The PDK used here is IHP SG13G2 with a modified .lib file: the timing, capacitance and power values were changed, while the .lef, .gds and wire RC files are unchanged. All results below are for the modified .lib, and differ from what the original PDK gives.

$ cat src/rtl/disp_scan_ctrl_amisha_if.sv
// Frame-load handshake bundle for the 4-digit scan controller.
// Carries valid/ready plus the four segment patterns and enable mask.
interface disp_scan_ctrl_amisha_if;
  logic       load_valid_amisha;
  logic       load_ready_amisha;
  logic [7:0] in0_amisha;
  logic [7:0] in1_amisha;
  logic [7:0] in2_amisha;
  logic [7:0] in3_amisha;
  logic [3:0] en_amisha;

  modport master (
    output load_valid_amisha,
    output in0_amisha,
    output in1_amisha,
    output in2_amisha,
    output in3_amisha,
    output en_amisha,
    input  load_ready_amisha
  );

  modport slave (
    input  load_valid_amisha,
    input  in0_amisha,
    input  in1_amisha,
    input  in2_amisha,
    input  in3_amisha,
    input  en_amisha,
    output load_ready_amisha
  );
endinterface

$ cat src/rtl/disp_scan_ctrl_amisha.sv
// Tear-free 4-digit 7-segment scan controller with double-buffered frames.
// Optional PWM brightness via macro DISP_BRIGHTNESS_EN.
module disp_scan_ctrl_amisha #(
  parameter int DWELL_CYCLES = 50000
) (
  input  logic       clk_amisha,
  input  logic       reset_n_amisha,
`ifdef DISP_BRIGHTNESS_EN
  input  logic [1:0] bright_amisha,
`endif
  disp_scan_ctrl_amisha_if.slave ld,
  output logic [3:0] an_amisha,
  output logic [7:0] sseg_amisha,
  output logic       frame_amisha
);

  localparam int CW = $clog2(DWELL_CYCLES);
  localparam logic [CW-1:0] LAST = CW'(DWELL_CYCLES - 1);

  typedef enum logic {SCAN, PEND} state_t;

  state_t      state_q;
  state_t      state_d;
  logic        run_q;
  logic [CW-1:0] slot_q;
  logic [1:0]  dig_q;
  logic [7:0]  act_q [4];
  logic [7:0]  pend_q [4];
  logic [3:0]  act_en_q;
  logic [3:0]  pend_en_q;
  logic [7:0]  in_pat [4];

  logic ready;
  logic xfer;
  logic cap_act;
  logic cap_pend;
  logic promote;
  logic lim_ok;
  logic lit;

  assign in_pat[0] = ld.in0_amisha;
  assign in_pat[1] = ld.in1_amisha;
  assign in_pat[2] = ld.in2_amisha;
  assign in_pat[3] = ld.in3_amisha;

  assign frame_amisha = (dig_q == 2'd3) && (slot_q == LAST);
  // run_q keeps ready low while reset is held
  assign ready = run_q && (state_q == SCAN);
  assign ld.load_ready_amisha = ready;
  assign xfer = ld.load_valid_amisha && ready;

  always_ff @(posedge clk_amisha or negedge reset_n_amisha) begin
    if (!reset_n_amisha) begin
      state_q <= SCAN;
      run_q   <= 1'b0;
    end else begin
      state_q <= state_d;
      run_q   <= 1'b1;
    end
  end

  always_comb begin
    state_d  = state_q;
    cap_act  = 1'b0;
    cap_pend = 1'b0;
    promote  = 1'b0;
    unique case (state_q)
      SCAN: begin
        if (xfer) begin
          if (frame_amisha) begin
            cap_act = 1'b1;
          end else begin
            cap_pend = 1'b1;
            state_d  = PEND;
          end
        end
      end
      PEND: begin
        if (frame_amisha) begin
          promote = 1'b1;
          state_d = SCAN;
        end
      end
      default: state_d = SCAN;
    endcase
  end

  always_ff @(posedge clk_amisha or negedge reset_n_amisha) begin
    if (!reset_n_amisha) begin
      slot_q <= '0;
      dig_q  <= 2'd0;
    end else if (slot_q == LAST) begin
      slot_q <= '0;
      dig_q  <= dig_q + 2'd1;
    end else begin
      slot_q <= slot_q + CW'(1);
    end
  end

  always_ff @(posedge clk_amisha or negedge reset_n_amisha) begin
    if (!reset_n_amisha) begin
      for (int i = 0; i < 4; i++) begin
        act_q[i]  <= 8'hFF;
        pend_q[i] <= 8'hFF;
      end
      act_en_q  <= 4'h0;
      pend_en_q <= 4'h0;
    end else begin
      if (cap_act) begin
        for (int i = 0; i < 4; i++) act_q[i] <= in_pat[i];
        act_en_q <= ld.en_amisha;
      end else if (promote) begin
        for (int i = 0; i < 4; i++) act_q[i] <= pend_q[i];
        act_en_q <= pend_en_q;
      end
      if (cap_pend) begin
        for (int i = 0; i < 4; i++) pend_q[i] <= in_pat[i];
        pend_en_q <= ld.en_amisha;
      end
    end
  end

`ifdef DISP_BRIGHTNESS_EN
  logic [CW+2:0] on_prod;
  logic [CW+2:0] on_lim;

  always_comb begin
    on_prod = (CW+3)'({1'b0, bright_amisha} + 3'd1)
            * (CW+3)'(DWELL_CYCLES);
    on_lim  = on_prod >> 2;
    lim_ok  = ({3'b000, slot_q} < on_lim);
  end
`else
  assign lim_ok = 1'b1;
`endif

  // first two slot cycles stay dark to hide anode switching ghosts
  assign lit = act_en_q[dig_q] && (slot_q >= CW'(2)) && lim_ok;

  always_ff @(posedge clk_amisha or negedge reset_n_amisha) begin
    if (!reset_n_amisha) begin
      an_amisha   <= 4'hF;
      sseg_amisha <= 8'hFF;
    end else if (lit) begin
      an_amisha   <= ~(4'b0001 << dig_q);
      sseg_amisha <= act_q[dig_q];
    end else begin
      an_amisha   <= 4'hF;
      sseg_amisha <= 8'hFF;
    end
  end

endmodule

$ cat src/flat_wrapper.sv
// flat-port wrapper written by rule: the top's interface ports become plain ports
module disp_scan_ctrl_amisha_flat 
#(
  parameter int DWELL_CYCLES = 50000
)
  (clk_amisha, reset_n_amisha, an_amisha, sseg_amisha, frame_amisha, ld_load_valid_amisha, ld_in0_amisha, ld_in1_amisha, ld_in2_amisha, ld_in3_amisha, ld_en_amisha, ld_load_ready_amisha);
  disp_scan_ctrl_amisha_if ld_i ();
  input  logic clk_amisha;
  input  logic reset_n_amisha;
  output logic [3:0] an_amisha;
  output logic [7:0] sseg_amisha;
  output logic frame_amisha;
  input wire logic [$bits(ld_i.load_valid_amisha)-1:0] ld_load_valid_amisha;
  input wire logic [$bits(ld_i.in0_amisha)-1:0] ld_in0_amisha;
  input wire logic [$bits(ld_i.in1_amisha)-1:0] ld_in1_amisha;
  input wire logic [$bits(ld_i.in2_amisha)-1:0] ld_in2_amisha;
  input wire logic [$bits(ld_i.in3_amisha)-1:0] ld_in3_amisha;
  input wire logic [$bits(ld_i.en_amisha)-1:0] ld_en_amisha;
  output wire logic [$bits(ld_i.load_ready_amisha)-1:0] ld_load_ready_amisha;
  assign ld_i.load_valid_amisha = ld_load_valid_amisha;
  assign ld_i.in0_amisha = ld_in0_amisha;
  assign ld_i.in1_amisha = ld_in1_amisha;
  assign ld_i.in2_amisha = ld_in2_amisha;
  assign ld_i.in3_amisha = ld_in3_amisha;
  assign ld_i.en_amisha = ld_en_amisha;
  assign ld_load_ready_amisha = ld_i.load_ready_amisha;
  disp_scan_ctrl_amisha #(.DWELL_CYCLES(DWELL_CYCLES)) u_core (.clk_amisha(clk_amisha), .reset_n_amisha(reset_n_amisha), .ld(ld_i), .an_amisha(an_amisha), .sseg_amisha(sseg_amisha), .frame_amisha(frame_amisha));
endmodule
$ cat config.mk
export PLATFORM = ihp-sg13g2
export DESIGN_NAME = disp_scan_ctrl_amisha_flat
export DESIGN_NICKNAME = d
export VERILOG_FILES = /design/src/rtl/disp_scan_ctrl_amisha_if.sv /design/src/rtl/disp_scan_ctrl_amisha.sv /design/src/flat_wrapper.sv
export SDC_FILE = /design/constraint.sdc
export NUM_CORES = 1
export LEC_CHECK = 0
export BUFFER_PORTS_ARGS = -buffer_cell sg13g2_buf_2
export CORE_MARGIN = 18
export CORE_UTILIZATION = 28
export DETAILED_ROUTE_END_ITERATION = 6
export LIB_FILES = /design/modified/sg13g2_stdcell_typ_1p20V_25C.lib
export SYNTH_ARGS = -nofsm -noshare
export SYNTH_HDL_FRONTEND = slang
export SYNTH_SLANG_ARGS = --single-unit
$ cat constraint.sdc
create_clock -name clk_amisha -period 1.9 [get_ports clk_amisha]
set_clock_uncertainty 0.05 [all_clocks]
set_input_delay 0 -clock clk_amisha [delete_from_list [all_inputs] [get_ports clk_amisha]]
set_output_delay 0 -clock clk_amisha [all_outputs]
set_load 0.03 [all_outputs]
$ cat ihp-sg13g2_excerpts/config.mk
# From ihp-sg13g2/config.mk (excerpt)
# A value set with ?= is a default, which the design's own settings replace.
export DONT_USE_CELLS += \
sg13g2_lgcp_1 \
sg13g2_sighold \
sg13g2_slgcp_1 \
sg13g2_dfrbp_2
export MIN_ROUTING_LAYER    ?= Metal2
export MAX_ROUTING_LAYER    ?= Metal5
$ cat ihp-sg13g2_excerpts/tech.lef
# From ihp-sg13g2/lef/sg13g2_tech.lef (excerpt)
LAYER Metal1
  TYPE ROUTING ;
  DIRECTION HORIZONTAL ;
  PITCH 0.42 ;
  WIDTH 0.16 ;
END Metal1
LAYER Metal2
  TYPE ROUTING ;
  DIRECTION VERTICAL ;
  PITCH 0.48 ;
  WIDTH 0.20 ;
END Metal2
LAYER Metal3
  TYPE ROUTING ;
  DIRECTION HORIZONTAL ;
  PITCH 0.42 ;
  WIDTH 0.20 ;
END Metal3
LAYER Metal4
  TYPE ROUTING ;
  DIRECTION VERTICAL ;
  PITCH 0.48 ;
  WIDTH 0.20 ;
END Metal4
LAYER Metal5
  TYPE ROUTING ;
  DIRECTION HORIZONTAL ;
  PITCH 0.42 ;
  WIDTH 0.20 ;
END Metal5
# From ihp-sg13g2/lef/sg13g2_stdcell.lef (excerpt)
SITE CoreSite
  CLASS CORE ;
  SIZE 0.48 BY 3.78 ;
END CoreSite
$ cat ihp-sg13g2_excerpts/setRC.tcl
# From ihp-sg13g2/setRC.tcl (excerpt)
# kohm/um and pF/um, for estimates until the routed wires are extracted.
set_layer_rc -layer Metal2 -resistance 2.53519E-03 -capacitance 1.69121E-04
set_layer_rc -layer Metal3 -resistance 1.54329E-03 -capacitance 1.82832E-04
set_layer_rc -layer Metal4 -resistance 6.31424E-04 -capacitance 1.66454E-04
set_layer_rc -layer Metal5 -resistance 6.84051E-04 -capacitance 8.57431E-05
set_wire_rc -signal -resistance 2.07259E-03 -capacitance 1.73072E-04
set_wire_rc -clock -resistance 2.48603E-03 -capacitance 1.44812E-04
$ cat ihp-sg13g2_excerpts/modified/cells.lib
/* modified .lib: these are not the original PDK's values */
/* An excerpt, not the whole library; the values are the modified ones that the flow read. Cells:
   for some kinds of gate, the type with the most total area after synthesis of the first run. Some
   cells of the worst setup path after layout of the first run are included. Delay tables are given
   for some arcs of that path, cut to the rows and columns near its slews and loads. Of an arc's
   conditions, only those that set its delay on the path are kept. Further tables are examples, with
   their first few index points only. Other cells, attributes and tables are omitted. */
/* /design/modified/sg13g2_stdcell_typ_1p20V_25C.lib (modified) */
library (sg13g2_stdcell_typ_1p20V_25C) {
  delay_model : table_lookup;
  capacitive_load_unit (1,pf);
  leakage_power_unit : "1pW";
  time_unit : "1ns";
  voltage_unit : "1V";
  nom_voltage : 1.2;
  power_lut_template (POWER_7x7ds1) {
    variable_1 : input_transition_time;
    variable_2 : total_output_net_capacitance;
  }
  lu_table_template (TIMING_DELAY_7x7ds1) {
    variable_1 : input_net_transition;
    variable_2 : total_output_net_capacitance;
  }
  power_lut_template (passive_POWER_7x1ds1) {
    variable_1 : input_transition_time;
  }
  cell (sg13g2_a21oi_1) {
    area : 9.072;
    pin (Y) {
      direction : "output";
      function : "!((A1*A2)+B1)";
      timing () {
        related_pin : "B1";
        timing_sense : negative_unate;
        timing_type : combinational;
        when : "(A1 * !A2)";
        cell_rise (TIMING_DELAY_7x7ds1) {
          index_1 ("0.0186, 0.0966, 0.174, 0.3294");
          index_2 ("0.039, 0.0648");
          values ( \
            "0.236245, 0.367629", \
            "0.267472, 0.39926", \
            "0.297876, 0.429627", \
            "0.358241, 0.493513" \
          );
        }
      }
    }
    pin (A1) {
      direction : "input";
      capacitance : 0.00262211;
      rise_capacitance : 0.00259775;
      fall_capacitance : 0.00264647;
    }
    pin (A2) {
      direction : "input";
      capacitance : 0.00265306;
      rise_capacitance : 0.00269336;
      fall_capacitance : 0.00261275;
    }
    pin (B1) {
      direction : "input";
      capacitance : 0.00250411;
      rise_capacitance : 0.00256546;
      fall_capacitance : 0.00244278;
    }
  }
  cell (sg13g2_a22oi_1) {
    area : 10.8486;
    cell_leakage_power : 240.236;
    pin (Y) {
      direction : "output";
      function : "!((A1*A2)+(B1*B2))";
    }
    pin (A1) {
      direction : "input";
      capacitance : 0.00270014;
      rise_capacitance : 0.0026801;
      fall_capacitance : 0.00272019;
    }
    pin (A2) {
      direction : "input";
      capacitance : 0.00269325;
      rise_capacitance : 0.00273794;
      fall_capacitance : 0.00264857;
    }
    pin (B1) {
      direction : "input";
      capacitance : 0.00264295;
      rise_capacitance : 0.00276229;
      fall_capacitance : 0.00252361;
    }
    pin (B2) {
      direction : "input";
      capacitance : 0.00262339;
      rise_capacitance : 0.00267855;
      fall_capacitance : 0.00256824;
    }
  }
  cell (sg13g2_and4_1) {
    area : 14.5152;
    cell_leakage_power : 164.062;
    pin (X) {
      direction : "output";
      function : "(A*B*C*D)";
      timing () {
        related_pin : "A";
        timing_sense : positive_unate;
        timing_type : combinational;
        cell_rise (TIMING_DELAY_7x7ds1) {
          index_1 ("0.0186, 0.0966");
          index_2 ("0.001, 0.0234, 0.039");
          values ( \
            "0.0728211, 0.125856, 0.15502", \
            "0.0920704, 0.145544, 0.174656" \
          );
        }
      }
    }
    pin (A) {
      direction : "input";
      capacitance : 0.00263044;
      rise_capacitance : 0.0026156;
      fall_capacitance : 0.00264529;
    }
    pin (B) {
      direction : "input";
      capacitance : 0.00277033;
      rise_capacitance : 0.00280859;
      fall_capacitance : 0.00273205;
    }
    pin (C) {
      direction : "input";
      capacitance : 0.00276522;
      rise_capacitance : 0.00281382;
      fall_capacitance : 0.00271663;
    }
    pin (D) {
      direction : "input";
      capacitance : 0.00277406;
      rise_capacitance : 0.00283313;
      fall_capacitance : 0.00271497;
    }
  }
  cell (sg13g2_buf_1) {
    area : 7.2576;
    pin (X) {
      direction : "output";
      function : "A";
      timing () {
        related_pin : "A";
        timing_sense : positive_unate;
        timing_type : combinational;
        cell_rise (TIMING_DELAY_7x7ds1) {
          index_1 ("0.0186, 0.0966");
          index_2 ("0.0234, 0.039, 0.0648, 0.108");
          values ( \
            "0.0795673, 0.109635, 0.159265, 0.242169", \
            "0.102967, 0.133084, 0.182636, 0.265667" \
          );
        }
      }
    }
    pin (A) {
      direction : "input";
      capacitance : 0.00269343;
      rise_capacitance : 0.00272835;
      fall_capacitance : 0.00265852;
    }
  }
  cell (sg13g2_buf_4) {
    area : 14.5152;
    cell_leakage_power : 506.031;
    pin (X) {
      direction : "output";
      function : "A";
    }
    pin (A) {
      direction : "input";
      capacitance : 0.00440556;
      rise_capacitance : 0.00459245;
      fall_capacitance : 0.00421868;
    }
  }
  cell (sg13g2_dfrbpq_1) {
    area : 48.9888;
    cell_leakage_power : 730.038;
    pin (Q) {
      direction : "output";
      function : "IQ";
      timing () {
        related_pin : "CLK";
        timing_sense : non_unate;
        timing_type : rising_edge;
        cell_fall (TIMING_DELAY_7x7ds1) {
          index_1 ("0.0186, 0.0966");
          index_2 ("0.0234, 0.039, 0.0648");
          values ( \
            "0.150565, 0.175486, 0.216618", \
            "0.177734, 0.202754, 0.243865" \
          );
        }
      }
    }
    pin (CLK) {
      direction : "input";
      capacitance : 0.00229883;
      rise_capacitance : 0.00246456;
      fall_capacitance : 0.00210549;
      internal_power () {
        rise_power (passive_POWER_7x1ds1) {
          index_1 ("0.0186, 0.0966, 0.174");
          values ( \
            "0.00784323, 0.00756895, 0.0075877" \
          );
        }
      }
    }
    pin (D) {
      direction : "input";
      capacitance : 0.00117828;
      rise_capacitance : 0.00116991;
      fall_capacitance : 0.00118667;
    }
    pin (RESET_B) {
      direction : "input";
      capacitance : 0.00422193;
      rise_capacitance : 0.00423017;
      fall_capacitance : 0.00421506;
    }
    ff (IQ,IQN) {
      clear : "RESET_B'";
      clocked_on : "CLK";
      next_state : "D";
    }
  }
  cell (sg13g2_inv_1) {
    area : 5.4432;
    cell_leakage_power : 59.223;
    pin (Y) {
      direction : "output";
      function : "!(A)";
      timing () {
        related_pin : "A";
        timing_sense : negative_unate;
        timing_type : combinational;
        cell_rise (TIMING_DELAY_7x7ds1) {
          index_1 ("0.0186, 0.0966, 0.174");
          index_2 ("0.001, 0.0234");
          values ( \
            "0.0205647, 0.0848969", \
            "0.0398334, 0.127379", \
            "0.0494593, 0.16103" \
          );
        }
      }
      internal_power () {
        related_pin : "A";
        rise_power (POWER_7x7ds1) {
          index_1 ("0.0186, 0.0966, 0.174");
          index_2 ("0.001, 0.0234");
          values ( \
            "0.00153355, 0.00197206", \
            "0.0015331, 0.00172796", \
            "0.00171841, 0.0016717" \
          );
        }
      }
    }
    pin (A) {
      direction : "input";
      capacitance : 0.00286745;
      rise_capacitance : 0.0029192;
      fall_capacitance : 0.00281571;
    }
  }
  cell (sg13g2_mux2_1) {
    area : 18.144;
    cell_leakage_power : 448.337;
    pin (X) {
      direction : "output";
      function : "(!S*A0)+(S*A1)";
      timing () {
        related_pin : "S";
        timing_sense : negative_unate;
        timing_type : combinational;
        when : "(A0 * !A1)";
        cell_fall (TIMING_DELAY_7x7ds1) {
          index_1 ("0.0966, 0.174");
          index_2 ("0.001, 0.0234");
          values ( \
            "0.103195, 0.142798", \
            "0.11596, 0.155492" \
          );
        }
      }
      internal_power () {
        related_pin : "S";
        rise_power (POWER_7x7ds1) {
          index_1 ("0.0186, 0.0966");
          index_2 ("0.001, 0.0234, 0.039");
          values ( \
            "0.00880447, 0.00917365, 0.00920032", \
            "0.00871587, 0.00906633, 0.00912298" \
          );
        }
      }
    }
    pin (A0) {
      direction : "input";
      capacitance : 0.00219663;
      rise_capacitance : 0.00223018;
      fall_capacitance : 0.00216308;
    }
    pin (A1) {
      direction : "input";
      capacitance : 0.00227884;
      rise_capacitance : 0.00231225;
      fall_capacitance : 0.00224543;
    }
    pin (S) {
      direction : "input";
      capacitance : 0.00398974;
      rise_capacitance : 0.00402631;
      fall_capacitance : 0.00395318;
    }
  }
  cell (sg13g2_nand2_1) {
    area : 7.2576;
    pin (Y) {
      direction : "output";
      function : "!(A*B)";
      timing () {
        related_pin : "B";
        timing_sense : negative_unate;
        timing_type : combinational;
        cell_fall (TIMING_DELAY_7x7ds1) {
          index_1 ("0.0186, 0.0966, 0.174");
          index_2 ("0.0234, 0.039");
          values ( \
            "0.0756233, 0.113197", \
            "0.0973854, 0.135422", \
            "0.115852, 0.155761" \
          );
        }
      }
    }
    pin (A) {
      direction : "input";
      capacitance : 0.00265506;
      rise_capacitance : 0.00269343;
      fall_capacitance : 0.00261668;
    }
    pin (B) {
      direction : "input";
      capacitance : 0.00273987;
      rise_capacitance : 0.00284835;
      fall_capacitance : 0.00263138;
    }
  }
  cell (sg13g2_nand2b_1) {
    area : 9.072;
    cell_leakage_power : 144.052;
    pin (Y) {
      direction : "output";
      function : "!(!A_N*B)";
    }
    pin (A_N) {
      direction : "input";
      capacitance : 0.00206281;
      rise_capacitance : 0.00209033;
      fall_capacitance : 0.00203528;
    }
    pin (B) {
      direction : "input";
      capacitance : 0.00278334;
      rise_capacitance : 0.00289221;
      fall_capacitance : 0.00267448;
    }
  }
  cell (sg13g2_nor2_1) {
    area : 7.2576;
    cell_leakage_power : 98.679;
    pin (Y) {
      direction : "output";
      function : "!(A+B)";
    }
    pin (A) {
      direction : "input";
      capacitance : 0.0035576;
      rise_capacitance : 0.00352425;
      fall_capacitance : 0.00359094;
    }
    pin (B) {
      direction : "input";
      capacitance : 0.0034153;
      rise_capacitance : 0.00350154;
      fall_capacitance : 0.00332905;
    }
  }
  cell (sg13g2_nor2b_1) {
    area : 9.072;
    pin (Y) {
      direction : "output";
      function : "!(A+!B_N)";
      timing () {
        related_pin : "A";
        timing_sense : negative_unate;
        timing_type : combinational;
        cell_rise (TIMING_DELAY_7x7ds1) {
          index_1 ("0.0186, 0.0966");
          index_2 ("0.001, 0.0234, 0.039");
          values ( \
            "0.0346156, 0.164726, 0.253091", \
            "0.057089, 0.199293, 0.28777" \
          );
        }
      }
    }
    pin (A) {
      direction : "input";
      capacitance : 0.00342047;
      rise_capacitance : 0.00350693;
      fall_capacitance : 0.00333401;
    }
    pin (B_N) {
      direction : "input";
      capacitance : 0.00265114;
      rise_capacitance : 0.00268647;
      fall_capacitance : 0.00261582;
    }
  }
  cell (sg13g2_o21ai_1) {
    area : 9.072;
    cell_leakage_power : 157.034;
    pin (Y) {
      direction : "output";
      function : "!((A1+A2)*B1)";
      timing () {
        related_pin : "A1";
        timing_sense : negative_unate;
        timing_type : combinational;
        cell_rise (TIMING_DELAY_7x7ds1) {
          index_1 ("0.0186, 0.0966");
          index_2 ("0.001, 0.0234");
          values ( \
            "0.0394365, 0.13194", \
            "0.0562555, 0.151059" \
          );
        }
      }
    }
    pin (A1) {
      direction : "input";
      capacitance : 0.00293325;
      rise_capacitance : 0.00301384;
      fall_capacitance : 0.00285266;
    }
    pin (A2) {
      direction : "input";
      capacitance : 0.00290632;
      rise_capacitance : 0.00306896;
      fall_capacitance : 0.00274368;
    }
    pin (B1) {
      direction : "input";
      capacitance : 0.00279238;
      rise_capacitance : 0.00287067;
      fall_capacitance : 0.00271409;
    }
  }
  cell (sg13g2_or3_1) {
    area : 12.7008;
    cell_leakage_power : 220.681;
    pin (X) {
      direction : "output";
      function : "(A+B+C)";
      timing () {
        related_pin : "A";
        timing_sense : positive_unate;
        timing_type : combinational;
        cell_rise (TIMING_DELAY_7x7ds1) {
          index_1 ("0.0186, 0.0966, 0.174");
          index_2 ("0.001, 0.0234");
          values ( \
            "0.0406705, 0.0832841", \
            "0.0664285, 0.109291", \
            "0.0839406, 0.127491" \
          );
        }
      }
    }
    pin (A) {
      direction : "input";
      capacitance : 0.00274988;
      rise_capacitance : 0.0027611;
      fall_capacitance : 0.00273868;
    }
    pin (B) {
      direction : "input";
      capacitance : 0.00267929;
      rise_capacitance : 0.00271824;
      fall_capacitance : 0.00264033;
    }
    pin (C) {
      direction : "input";
      capacitance : 0.00254726;
      rise_capacitance : 0.00264935;
      fall_capacitance : 0.00244519;
    }
  }
  cell (sg13g2_tiehi) {
    area : 7.2576;
    cell_leakage_power : 101.616;
    pin (L_HI) {
      direction : "output";
      function : "1";
    }
  }
  cell (sg13g2_xnor2_1) {
    area : 14.5152;
    cell_leakage_power : 372.005;
    pin (Y) {
      direction : "output";
      function : "!(A^B)";
      timing () {
        related_pin : "A";
        timing_sense : non_unate;
        timing_type : combinational;
        cell_rise (TIMING_DELAY_7x7ds1) {
          index_1 ("0.0186, 0.0966, 0.174");
          index_2 ("0.001, 0.0234");
          values ( \
            "0.0397092, 0.136083", \
            "0.0598146, 0.159566", \
            "0.0723045, 0.179848" \
          );
        }
      }
    }
    pin (A) {
      direction : "input";
      capacitance : 0.00657749;
      rise_capacitance : 0.00661633;
      fall_capacitance : 0.00653866;
    }
    pin (B) {
      direction : "input";
      capacitance : 0.00595332;
      rise_capacitance : 0.00597824;
      fall_capacitance : 0.0059284;
    }
  }
}
(results with the modified .lib)
======== Yosys cells after proc, flatten, opt, wreduce, memory -nomap -nowiden ========
Cells that the tools add are included.
operators by class
  bitwise logic cells ..................... 3
  shifts and indexed selects .............. 1
  $lt $le $gt $ge ......................... 3
  equal/unequal tests ..................... 2
  $add $sub $neg .......................... 2
  mux-type cells .......................... 20
  reductions and logical operators ........ 5
operator list
  operator               count
  $mux 32                2
  $mux 8                 3
  $add 16x1->16 const B  1
  $bmux 8 s2             1
  $eq 16x16->1 const B   1
  $ge 16x2->1 const B    1
  $mux 16                1
  $mux 4                 3
  $mux 1                 8
  $logic_and 1x1->1      4
  $not 4->4              1
  $shl 1x2->4 const A    1
  $ge 3x3->1 const B     1
  $lt 2x3->1 const B     1
  $not 2->3              1
  $add 2x1->2 const B    1
  $bmux 1 s2             1
  $eq 2x2->1 const B     1
  $pmux 1 s2             1
  $reduce_bool 2->1      1
  $not 1->1              1
storage, ports and cells
  bits in registers ....................... 104
  word-level logic and storage cells ...... 52

======== Logic depth before layout (Yosys ltp) ========
Gate-level depths: netlist of the first run.
  depth after elaboration ................. 6
  gate-level depth with buffers ........... 7
  depth with buffers taken out ............ 4

======== Worst setup path before layout of the first run ========
Ideal clock, no wire load.
  path kind ............................... register to register
  start ................................... register u_core.run_q
  end ..................................... register u_core.pend_q[0] (netlist bit)
  path slack .............................. 0.946 ns
  cell stages (with the launch flop) ...... 8
  setup time .............................. 0.084 ns
  path buffers ............................ 3
  arrival time ............................ 0.820 ns
  path through ............................ dfrbpq_1 > nor2b_1 > nand2_1 > buf_1 > a21oi_1 > buf_4 > buf_4 > mux2_1
on the way
  longest elaborated chain between the ends .. 4
ends and longest elaborated chain
  element                          RTL line                      text
  from (decl)                      disp_scan_ctrl_amisha.sv:24   logic run_q;
  from (signal assigned)           disp_scan_ctrl_amisha.sv:55   run_q <= 1'b0;
  from (signal assigned)           disp_scan_ctrl_amisha.sv:58   run_q <= 1'b1;
  $logic_and 1x1->1                disp_scan_ctrl_amisha.sv:48   assign ready = run_q && (state_q == SCAN);
  via ld_load_ready_amisha         flat_wrapper.sv:19            output wire logic [$bits(ld_i.load_ready_amisha)-1:0] ld_load_ready_amisha;
  $logic_and 1x1->1                disp_scan_ctrl_amisha.sv:50   assign xfer = ld.load_valid_amisha && ready;
  $mux 1                           disp_scan_ctrl_amisha.sv:69   if (xfer) begin
  $mux 1                           disp_scan_ctrl_amisha.sv:67   unique case (state_q)
  to (signal, indexed assignment)  disp_scan_ctrl_amisha.sv:104  pend_q[i] <= 8'hFF;
  to (decl)                        disp_scan_ctrl_amisha.sv:28   logic [7:0] pend_q [4];
The timed path passes the listed nets, and every way through them passes these cells.
A chain may end at the register's enable or synchronous reset.

======== Final worst setup path of the first run ========
  start ................................... register u_core.state_q
  end ..................................... register u_core.pend_q[20] (netlist bit)
on the way
  longest elaborated chain between the ends .. 5
ends and longest elaborated chain
  element                 RTL line                     text
  from (decl)             disp_scan_ctrl_amisha.sv:22  state_t state_q;
  from (signal assigned)  disp_scan_ctrl_amisha.sv:57  state_q <= state_d;
  $not 1->1               disp_scan_ctrl_amisha.sv:48
  $logic_and 1x1->1       disp_scan_ctrl_amisha.sv:48
  $logic_and 1x1->1       disp_scan_ctrl_amisha.sv:50
  $mux 1                  disp_scan_ctrl_amisha.sv:69
  $mux 1 *                disp_scan_ctrl_amisha.sv:67
Every way passes the cells marked *; elsewhere a longest branch is shown, timed or not.

======== Cells and area after synthesis of the first run, for the excerpt's cell types ========
cells by type
  cell type         count  area (µm²)
  dfrbpq_1          104    5094.8
  mux2_1            36     653.2
  inv_1             85     462.7
  a22oi_1           36     390.5
  o21ai_1           37     335.7
  nand2b_1          32     290.3
  xnor2_1           12     174.2
  buf_4             10     145.2
  nor2_1            16     116.1
  buf_1             10     72.6
  or3_1             5      63.5
  nand2_1           8      58.1
  and4_1            3      43.5
  a21oi_1           2      18.1
  nor2b_1           1      9.1
  tiehi             1      7.3
  other types (14)  55     894.5
  all cells         453    8829.3

======== Cell delays on the worst setup path of the routed design of the first run ========
Loads are pin plus wire capacitance. Wire resistance can move a delay away from a plain table lookup.
start of the path
  path kind ............................... register to register
  launch clock arrival .................... 0.2091 ns
arc by arc
  cell type  arc     edge in and out  input wire delay (ns)  input slew (ns)  load capacitance (pF)  arc delay (ns)
  dfrbpq_1   CLK->Q  rise->fall       0.0000                 0.0185           0.0304                 0.1615
  nor2b_1    A->Y    fall->rise       0.0002                 0.0710           0.0100                 0.1056
  nand2_1    B->Y    rise->fall       0.0001                 0.1025           0.0310                 0.1171
  a21oi_1    B1->Y   fall->rise       0.0002                 0.1086           0.0478                 0.3166
  buf_2      A->X    rise->rise       0.0001                 0.3617           0.0489                 0.1642
  buf_1      A->X    rise->rise       0.0010                 0.0757           0.0432                 0.1345
  mux2_1     S->X    rise->fall       0.0009                 0.1250           0.0057                 0.1162
at the end point
  arrival time ............................ 1.3274 ns
  required time ........................... 1.9782 ns
  path slack .............................. 0.6508 ns

(results with the modified .lib)
==> impl_metrics.yaml, run 1 <==
status:
  status: "complete, but fails checks"
  violations: "max-fanout violations"
finish:
  area_delta_synth_final_pct: 21.1
  fill_cells: 1940
  finalInstanceArea_sq_mm: 0.0107
  num_antenna_cells: 0
  stdcell_count: 581
  drive_gt1_frac: 0.126
  fin_nets: 614
die:
  dieArea_sq_mm: 0.0456
  die_width_um: 214
  die_y_um: 214
  design.core.area_sq_mm: 0.0308
  taps: 0
  ios: 53
  start_util: 0.287
  row_count: 46
routing:
  firstDrtPassIters: 4
  drc: 0
  wl_per_cell_um: 26.2
  drt_iter0_drc: 154
  wirelength_um: 15200
  drtAntennaViolNets: 0
  vias: 3454
  vias_per_cell: 5.94
sta:
  worst_slew_pin_slew_ns: 0.362
  report.final.slew_viol_count: 0
  rsz0062_at_grt: "no"
  setup_tns_ns: 0
  finalCriticalPeriod_ns: 1.25
  finalSetupViolCount: 0
  min_period_over_period: 0.657
  finalHoldViolations: 0
  drv_fanout: 1
  fmax_mhz: 801
  timing.slew.headroom: 0.856
power_and_ir_drop:
  p_clk_frac: 0.396
  internal-power_mw: 3.25
  comb_power_share: 0.067
  swShare: 0.190
  p_per_area_mw_per_mm2: 376
  p_leak_nw: 2280
  p_sw_mw: 0.762
  peakVddDrop_v: 0.0168
  seqPwrFrac: 0.537
logic_synthesis:
  syn_area_per_cell_sq_um: 19.5
  synthMuxAreaShare: 0.113
  synth_seq_area_share: 0.577
  synth-main-ff-cell: "dfrbpq_1"
  syn_nets: 492
  synthXorXnorAreaFrac: 0.0279
  synth_most_common_cell: "dfrbpq_1"
  synth_compound_area_frac: 0.0843
  post-synth-top-area-fraction: 0.577
  synth_simple_gate_area_frac: 0.106
  synth.distinct_cells: 30
  synth_area_sq_mm: 0.00883
  synth_largest_area_cell: "dfrbpq_1"
  synth_common_cells: "104 x dfrbpq_1, 85 x inv_1, 37 x o21ai_1"
  ys_seq_elements: 104
  synth_comb_area_leader: "multiplexers"
  synth.area.top_cells: "dfrbpq_1 58%, mux2_1 7.4%, inv_1 5.2%"
  synth_warnings: 1
  postSynthCellCount: 453
clock_network:
  worstSkewPairLatency_ns: 0.21
  cts_max_level: 4
  clk_pin_slew_ns: 0.02
  cts_tree: "done"
  postCtsSetupBuffers: 0
  clock_path_buffers: 2
  root_buffer: "buf_8"
  cts_buffers: 17
  clock-sinks: 104
critical_path:
  crit_start: "u_core.state_q$_DFF_PN0_"
  crit_type: "reg2reg"
  critPathCaptureType: "flip-flop"
  critPathMaxFanout: 8
  rr_worst_depth: 6
  r2r_start: "u_core.state_q$_DFF_PN0_"
  crit_required_ns: 1.98
  rr_endpoint: "u_core.pend_q[20]$_DFFE_PN1P_"
  startpoint_type: "flip-flop"
  crit_arrival_ns: 1.33
  setup.worst_path.end: "u_core.pend_q[20]$_DFFE_PN1P_"
  r2r_slack_ns: 0.65
flow_run:
  drv_cap: 0
global_route:
  grt_pass1_vias: 3765
  use_metal2: 0.122
  use_metal4: 0.00107
  antenna_found_initial: 0
  grt_pass1_wl_um: 24300
  grt_busiest_layer: "Metal2"
  grt_overflow_total: 0
  grt.metal3_usage: 0.0686
  globalRouteTotalUtil: 0.0465
  grt_start_max_net_pins: 17
place:
  place_congestion: 0.468
  io_buffers: 52
  hpwl_um: 11800
  place_area_sq_mm: 0.00927
  numPlacedInstances: 518
min_path:
  hold_start: "ld_en_amisha[2]"
  hp-class: "in2reg"
-- cell type report --
type | count | area, sq um | share of cell area
multi-input combinational | 234 | 2920 | 0.273
inverter | 85 | 463 | 0.0433
sequential | 104 | 5090 | 0.476
clock buffer | 25 | 807 | 0.0755
timing repair buffer | 132 | 1400 | 0.131
tie | 1 | 7.26 | 0.000679
-- registers in the layout (all words and copies together) (netlist names) --
| register | count |
|---|---|
| u_core.run_q | 1 |
| u_core.act_en_q | 4 |
| u_core.state_q | 1 |
| u_core.an_amisha | 4 |
| u_core.pend_en_q | 4 |
| u_core.pend_q | 32 |
| u_core.sseg_amisha | 8 |
| u_core.dig_q | 2 |
| u_core.act_q | 32 |
| u_core.slot_q | 16 |
-- logic make-up after synthesis --
kind of cell | count (synthesis)
mux | 45
xor+xnor | 17
compound gates | 75
other cells | 1
simple gates | 97
buf+inv | 114
flops | 104
-- placed cells by master (no fill, tap or decap), types with 2 or more instances in the layout --
cell	count
dfrbpq_1	104
inv_1	85
buf_2	53
buf_1	49
dlygate4sd3_1	38
o21ai_1	37
a22oi_1	36
mux2_1	36
nand2b_1	32
nor2_1	16
buf_16	16
xnor2_1	12
mux4_1	9
nand2_1	8
nand4_1	8
or3_1	5
nor3_1	5
xor2_1	5
nor4_1	4
and2_1	4
nand3_1	4
and4_1	3
or4_1	2
nor3_2	2
a21oi_1	2
-- worst min path at each step --
stage	to	slack [ns]	depth (start not counted)
5_1_grt	u_core.pend_en_q[2]$_DFFE_PN0P_	0.07	3
3_3_place_gp	u_core.pend_en_q[2]$_DFFE_PN0P_	0.08	2
2_1_floorplan	u_core.act_en_q[0]$_DFFE_PN0P_	0.02	0
4_1_cts	u_core.pend_en_q[2]$_DFFE_PN0P_	0.10	3
6_report	u_core.pend_en_q[2]$_DFFE_PN0P_	0.12	3
3_5_place_dp	u_core.pend_en_q[2]$_DFFE_PN0P_	0.08	2
-- timing repair --
action                     CTS  global route
setup endpoints to repair    0             0
hold buffers                38             0
resized for setup            0             0
hold endpoints to repair    81             0
-- power groups by stage --
stage	combinational (mW)	clock, mW	sequential, mW
final	0.268	1.59	2.16
after global routing	0.303	1.70	2.17
after floorplan	0.145	0	2.16
after global placement	0.224	0	2.17
after detailed placement	0.229	0	2.17
after CTS	0.271	1.62	2.16
-- worst max-delay path, cell delays in order (launching register included) --
cell	delay (ns)
dfrbpq_1	0.16
nor2b_1	0.11
nand2_1	0.12
a21oi_1	0.32
buf_2	0.16
buf_1	0.13
mux2_1	0.12
-- through the flow --
stage / total power [mW] / setup WS, ns / hold WS [ns] / util
2_1_floorplan: 2.30 / 0.946 / 0.0198 / -
3_3_place_gp: 2.39 / 0.691 / 0.0768 / 0.301
3_5_place_dp: 2.40 / 0.631 / 0.0782 / 0.301
4_1_cts: 4.05 / 0.623 / 0.100 / 0.347
5_1_grt: 4.17 / 0.459 / 0.0748 / 0.347
6_report: 4.02 / 0.651 / 0.118 / 0.347
-- metal layers --
metal	share of wire	vias up	wire length, um
Metal5	0.0016	-	25
Metal4	0.023	4	355
Metal1	-	1846	-
Metal3	0.42	75	6350
Metal2	0.56	1529	8470
(Power assumes the default switching activity.)
==> run 2: changes to the inputs <==
clock period = 1 ns   (was 1.9 ns; I/O delays follow)
(results with the modified .lib)
==> run 2 against run 1 <==
  * The run still ends with max-fanout violations unresolved
  * First-iteration DRC count increased by 23%
  * Register-to-register slack lost 0.60 ns
  * Design area rose by 2.3%
  * Sequential power increased by 90%
  * Setup slack got worse by 0.60 ns
==> impl_metrics.yaml, run 2 (synthesized netlist as in run 1, its figures left out) <==
status:
  status: "complete, but fails checks"
  violations: "max-fanout violations"
finish:
  regArea_sq_mm: 0.00509
  area_delta_synth_final_pct: 23.9
  fill_cells: 1925
  num_antenna_cells: 0
  fin_nets: 637
  drive_gt1_frac: 0.142
  layout_common_cells: "104 x dfrbpq_1, 85 x inv_1, 62 x buf_1, 57 x buf_2"
  finalInstanceArea_sq_mm: 0.0109
  final_util: 0.355
  layout_commonest_cell: "dfrbpq_1"
  stdcell_count: 604
  reg_top3: "u_core.act_q x32, u_core.pend_q x32, u_core.slot_q x16"
  multiInputGateArea_sq_mm: 0.00293
die:
  row_count: 46
  start_util: 0.287
  ios: 53
  die_width_um: 214
  die_y_um: 214
  taps: 0
  dieArea_sq_mm: 0.0456
  design.core.area_sq_mm: 0.0308
routing:
  wl_metal2_um: 9260
  firstDrtPassIters: 4
  dr_wl_metal4_um: 371
  wirelength_um: 16400
  routed-wl-metal3_um: 6750
  wl_per_cell_um: 27.1
  vias_per_cell: 6.03
  drtAntennaViolNets: 0
  top_layer_used: "Metal4"
  drt_iter0_drc: 189
  drc: 0
  vias: 3642
critical_path:
  crit_required_ns: 1.06
  crit_arrival_ns: 1.01
  critPathMaxFanout: 8
  crit_type: "reg2reg"
  r2r_start: "u_core.slot_q[10]$_DFF_PN0_"
  critPathCaptureType: "flip-flop"
  startpoint_type: "flip-flop"
  crit_start: "u_core.slot_q[10]$_DFF_PN0_"
  rr_worst_depth: 5
  r2r_slack_ns: 0.05
sta:
  setup_tns_ns: 0
  min_period_over_period: 0.945
  report.final.slew_viol_count: 0
  drv_fanout: 1
  fmax_mhz: 1060
  finalCriticalPeriod_ns: 0.945
  whs_ns: 0.0218
  finalSetupViolCount: 0
  timing.slew.headroom: 0.907
  worst_slew_pin_slew_ns: 0.233
  finalHoldViolations: 0
  layout_setup_ws_ns: 0.0548
clock_network:
  clock_path_buffers: 2
  postCtsSetupBuffers: 0
  cts_buffers: 17
  clock-sinks: 104
  root_buffer: "buf_8"
  clk_pin_slew_ns: 0.02
  cts_tree: "done"
  worstSkewPairLatency_ns: 0.22
  cts_max_level: 4
power_and_ir_drop:
  peakVddDrop_v: 0.0155
  comb_power_share: 0.068
  seqPwrFrac: 0.536
  total_power_mw: 7.67
  internal-power_mw: 6.18
  p_leak_nw: 2260
  p_per_area_mw_per_mm2: 701
  swShare: 0.194
  p_sw_mw: 1.48
  p_clk_frac: 0.397
global_route:
  grt_pass1_wl_um: 25900
  grt_start_max_net_pins: 17
  grt_pass1_vias: 3928
  antenna_found_initial: 0
  grt_overflow_total: 0
  globalRouteTotalUtil: 0.0491
min_path:
  hp-class: "in2async"
place:
  numPlacedInstances: 542
  place_area_sq_mm: 0.00952
  hpwl_um: 12600
  dp_worst_setup_slack_ns: 0.0469
  place_congestion: 0.468
  io_buffers: 52
flow_run:
  drv_cap: 0
## run 2: cell types whose count changed in the layout (fill, tap and decap cells not counted)
cell	before	now
a21oi_1	2	1
buf_8	1	4
a21oi_2	0	1
dlygate4sd3_1	38	37
buf_2	53	57
or4_1	2	1
buf_4	0	4
or4_2	0	1
buf_1	49	62
## run 2: cell type report
type | count | area share
sequential | 104 | 0.466
multi-input combinational | 234 | 0.268
timing repair buffer | 155 | 0.150
clock buffer | 25 | 0.0738
inverter | 85 | 0.0423
tie | 1 | 0.000663
## run 2: power by group through the flow
| stage | clock network, mW | logic (mW) | registers, mW |
|---|---|---|---|
| 2_1_floorplan | 0 | 0.275 | 4.10 |
| 3_3_place_gp | 0 | 0.433 | 4.11 |
| 3_5_place_dp | 0 | 0.446 | 4.13 |
| 4_1_cts | 3.09 | 0.525 | 4.11 |
| 5_1_grt | 3.25 | 0.579 | 4.12 |
| 6_report | 3.04 | 0.519 | 4.11 |
## run 2: critical path, stage by stage, from the launching register on
cell and delay [ns]:
dfrbpq_1 0.14, or4_1 0.15, or3_1 0.12, or4_2 0.22
buf_4 0.08, a22oi_1 0.09
## run 2: repair_timing
| item | CTS | global route |
|---|---|---|
| hold buffers | 37 | 0 |
| endpoints found under the hold margin | 73 | 0 |
| resized for setup | 0 | 4 |
| setup endpoints to repair | 0 | 19 |
## run 2: per-layer routing
metal   vias to the layer above  global-route usage
Metal1                     1891                   -
Metal2                     1681               0.129
Metal3                       70              0.0726
Metal4                        0            0.000680
Metal5                        -                   0
## run 2: path summary, 6_finish.rpt
path	end
max in group asynchronous	u_core.act_q[4]$_DFFE_PN1P_
max	u_core.act_en_q[2]$_DFFE_PN0P_
max reg2reg	u_core.act_en_q[2]$_DFFE_PN0P_
min	u_core.act_q[0]$_DFFE_PN1P_
min reg2reg	u_core.pend_q[12]$_DFFE_PN1P_
min in group clk_amisha	u_core.pend_en_q[2]$_DFFE_PN0P_
==> run 3: changes to the inputs <==
CORE_UTILIZATION = 40   (was 28)
(results with the modified .lib)
==> run 3 against run 2 <==
  * The flow still finishes with violations (max-fanout violations)
  * Die area down 25%
  * Cell count grew 0.99%
  * Global-route usage grew 1.3 points
  * Via count fell by 3.0%
  * First-iteration DRC count shrank 32%
  * Non-clock buffer count is 6 higher
  * Highest routed layer unchanged
==> impl_metrics.yaml, run 3 (synthesized netlist as in run 1, its figures left out) <==
place:
  numPlacedInstances: 538
  place_congestion: 0.470
  hpwl_um: 11500
  place_area_sq_mm: 0.00945
  io_buffers: 52
  dp_worst_setup_slack_ns: 0.00829
min_path:
  hold_end: "u_core.pend_en_q[3]$_DFFE_PN0P_"
  hold_start: "ld_en_amisha[3]"
  min_path_cells: 3
  hp-class: "in2reg"
routing:
  dr_wl_metal4_um: 183
  wl_per_cell_um: 25.0
  vias_per_cell: 5.79
  vias: 3534
  wl_metal2_um: 8660
  wirelength_um: 15200
  firstDrtPassIters: 4
  drtAntennaViolNets: 0
  drt_iter0_drc: 129
  routed-wl-metal3_um: 6400
  drc: 0
critical_path:
  rr_endpoint: "u_core.pend_en_q[1]$_DFFE_PN0P_"
  crit_required_ns: 1.08
  r2r_start: "u_core.slot_q[13]$_DFF_PN0_"
  crit_arrival_ns: 1.03
  critPathMaxFanout: 8
  startpoint_type: "flip-flop"
  r2r_slack_ns: 0.05
  rr_worst_depth: 7
  crit_type: "reg2reg"
  critPathCaptureType: "flip-flop"
clock_network:
  root_buffer: "buf_8"
  clock-sinks: 104
  cts_tree: "done"
  cts_buffers: 17
  clk_pin_slew_ns: 0.02
  cts_max_level: 4
  worstSkewPairLatency_ns: 0.21
  clock_path_buffers: 2
sta:
  min_period_over_period: 0.953
  report.final.slew_viol_count: 0
  timing.slew.headroom: 0.907
  drv_fanout: 1
  finalHoldViolations: 0
  finalSetupViolCount: 0
  fmax_mhz: 1050
  finalCriticalPeriod_ns: 0.953
  whs_ns: 0.111
  worst_slew_pin_slew_ns: 0.233
  setup_tns_ns: 0
  layout_setup_ws_ns: 0.0470
die:
  taps: 0
  row_count: 39
  dieArea_sq_mm: 0.0341
  die_width_um: 185
  design.core.area_sq_mm: 0.0219
  start_util: 0.404
  ios: 53
  die_y_um: 185
finish:
  fin_nets: 643
  drive_gt1_frac: 0.151
  final_util: 0.503
  regArea_sq_mm: 0.00510
  finalInstanceArea_sq_mm: 0.0110
  num_antenna_cells: 0
  layout_common_cells: "102 x dfrbpq_1, 85 x inv_1, 63 x buf_1, 61 x buf_2, 38 x dlygate4sd3_1"
  fill_cells: 1216
  layout_commonest_cell: "dfrbpq_1"
  stdcell_count: 610
  reg_top3: "u_core.act_q x32, u_core.pend_q x32, u_core.slot_q x16"
  area_delta_synth_final_pct: 24.5
  multiInputGateArea_sq_mm: 0.00293
power_and_ir_drop:
  peakVddDrop_v: 0.00565
  swShare: 0.192
  seqPwrFrac: 0.536
  internal-power_mw: 6.18
  comb_power_share: 0.067
  p_sw_mw: 1.47
  p_leak_nw: 1290
  p_per_area_mw_per_mm2: 696
  p_clk_frac: 0.397
  total_power_mw: 7.66
global_route:
  globalRouteTotalUtil: 0.0619
  use_metal4: 0
  grt_pass1_vias: 3774
  grt_busiest_layer: "Metal2"
  grt_pass1_wl_um: 24200
  grt.metal3_usage: 0.0939
  grt_start_max_net_pins: 17
  antenna_found_initial: 0
  use_metal2: 0.161
  grt_overflow_total: 0
status:
  violations: "max-fanout violations"
  status: "complete, but fails checks"
flow_run:
  drv_cap: 0
[run 3: final cells by class]
class	instances	area share
clock buffers	25	0.0734
inverters	85	0.0421
multi-input cells	234	0.266
flip-flops and latches	104	0.464
tie cells	1	0.000660
repair buffers	161	0.154
[run 3: worst max-delay path: stages, from the launching register on]
cell and delay, ns:
dfrbpq_1 0.14, or4_1 0.14, buf_1 0.06, nor4_2 0.15, a21oi_1 0.09, buf_4 0.08
buf_2 0.09, mux2_1 0.09
[run 3: how the worst max path moves through the flow]
stage / from / end / slack [ns] / cells past startpoint
after floorplan: u_core.run_q$_DFF_PN0_ / u_core.pend_q[0]$_DFFE_PN1P_ / 0.05 / 7
after global placement: u_core.slot_q[10]$_DFF_PN0_ / u_core.act_q[28]$_DFFE_PN1P_ / 0.05 / 6
after detailed placement: u_core.slot_q[10]$_DFF_PN0_ / u_core.act_q[20]$_DFFE_PN1P_ / 0.008 / 6
after CTS: u_core.slot_q[10]$_DFF_PN0_ / u_core.act_q[8]$_DFFE_PN1P_ / 0.01 / 6
after global routing: u_core.slot_q[10]$_DFF_PN0_ / u_core.pend_q[26]$_DFFE_PN1P_ / -0.002 / 7
final: u_core.slot_q[13]$_DFF_PN0_ / u_core.pend_en_q[1]$_DFFE_PN0P_ / 0.05 / 7
[run 3: layer usage]
layer | vias to the layer above | part of all wire
Metal5 | - | 0
Metal4 | 0 | 0.012
Metal3 | 32 | 0.42
Metal2 | 1593 | 0.57
Metal1 | 1909 | -
[run 3: power groups by stage]
stage	Sequential, mW	Combinational, mW	Clock [mW]
finish	4.10	0.511	3.04
global route	4.12	0.570	3.24
CTS	4.10	0.513	3.10
detailed placement	4.12	0.439	0
global placement	4.11	0.427	0
floorplan	4.10	0.275	0
[run 3: timing repair]
action | in CTS | in global routing
resized for setup | 0 | 16
hold buffers | 38 | 0
hold endpoints to repair | 76 | 0
pin swaps | 3 | 9
setup buffers | 4 | 5
endpoints found under the setup margin | 7 | 43
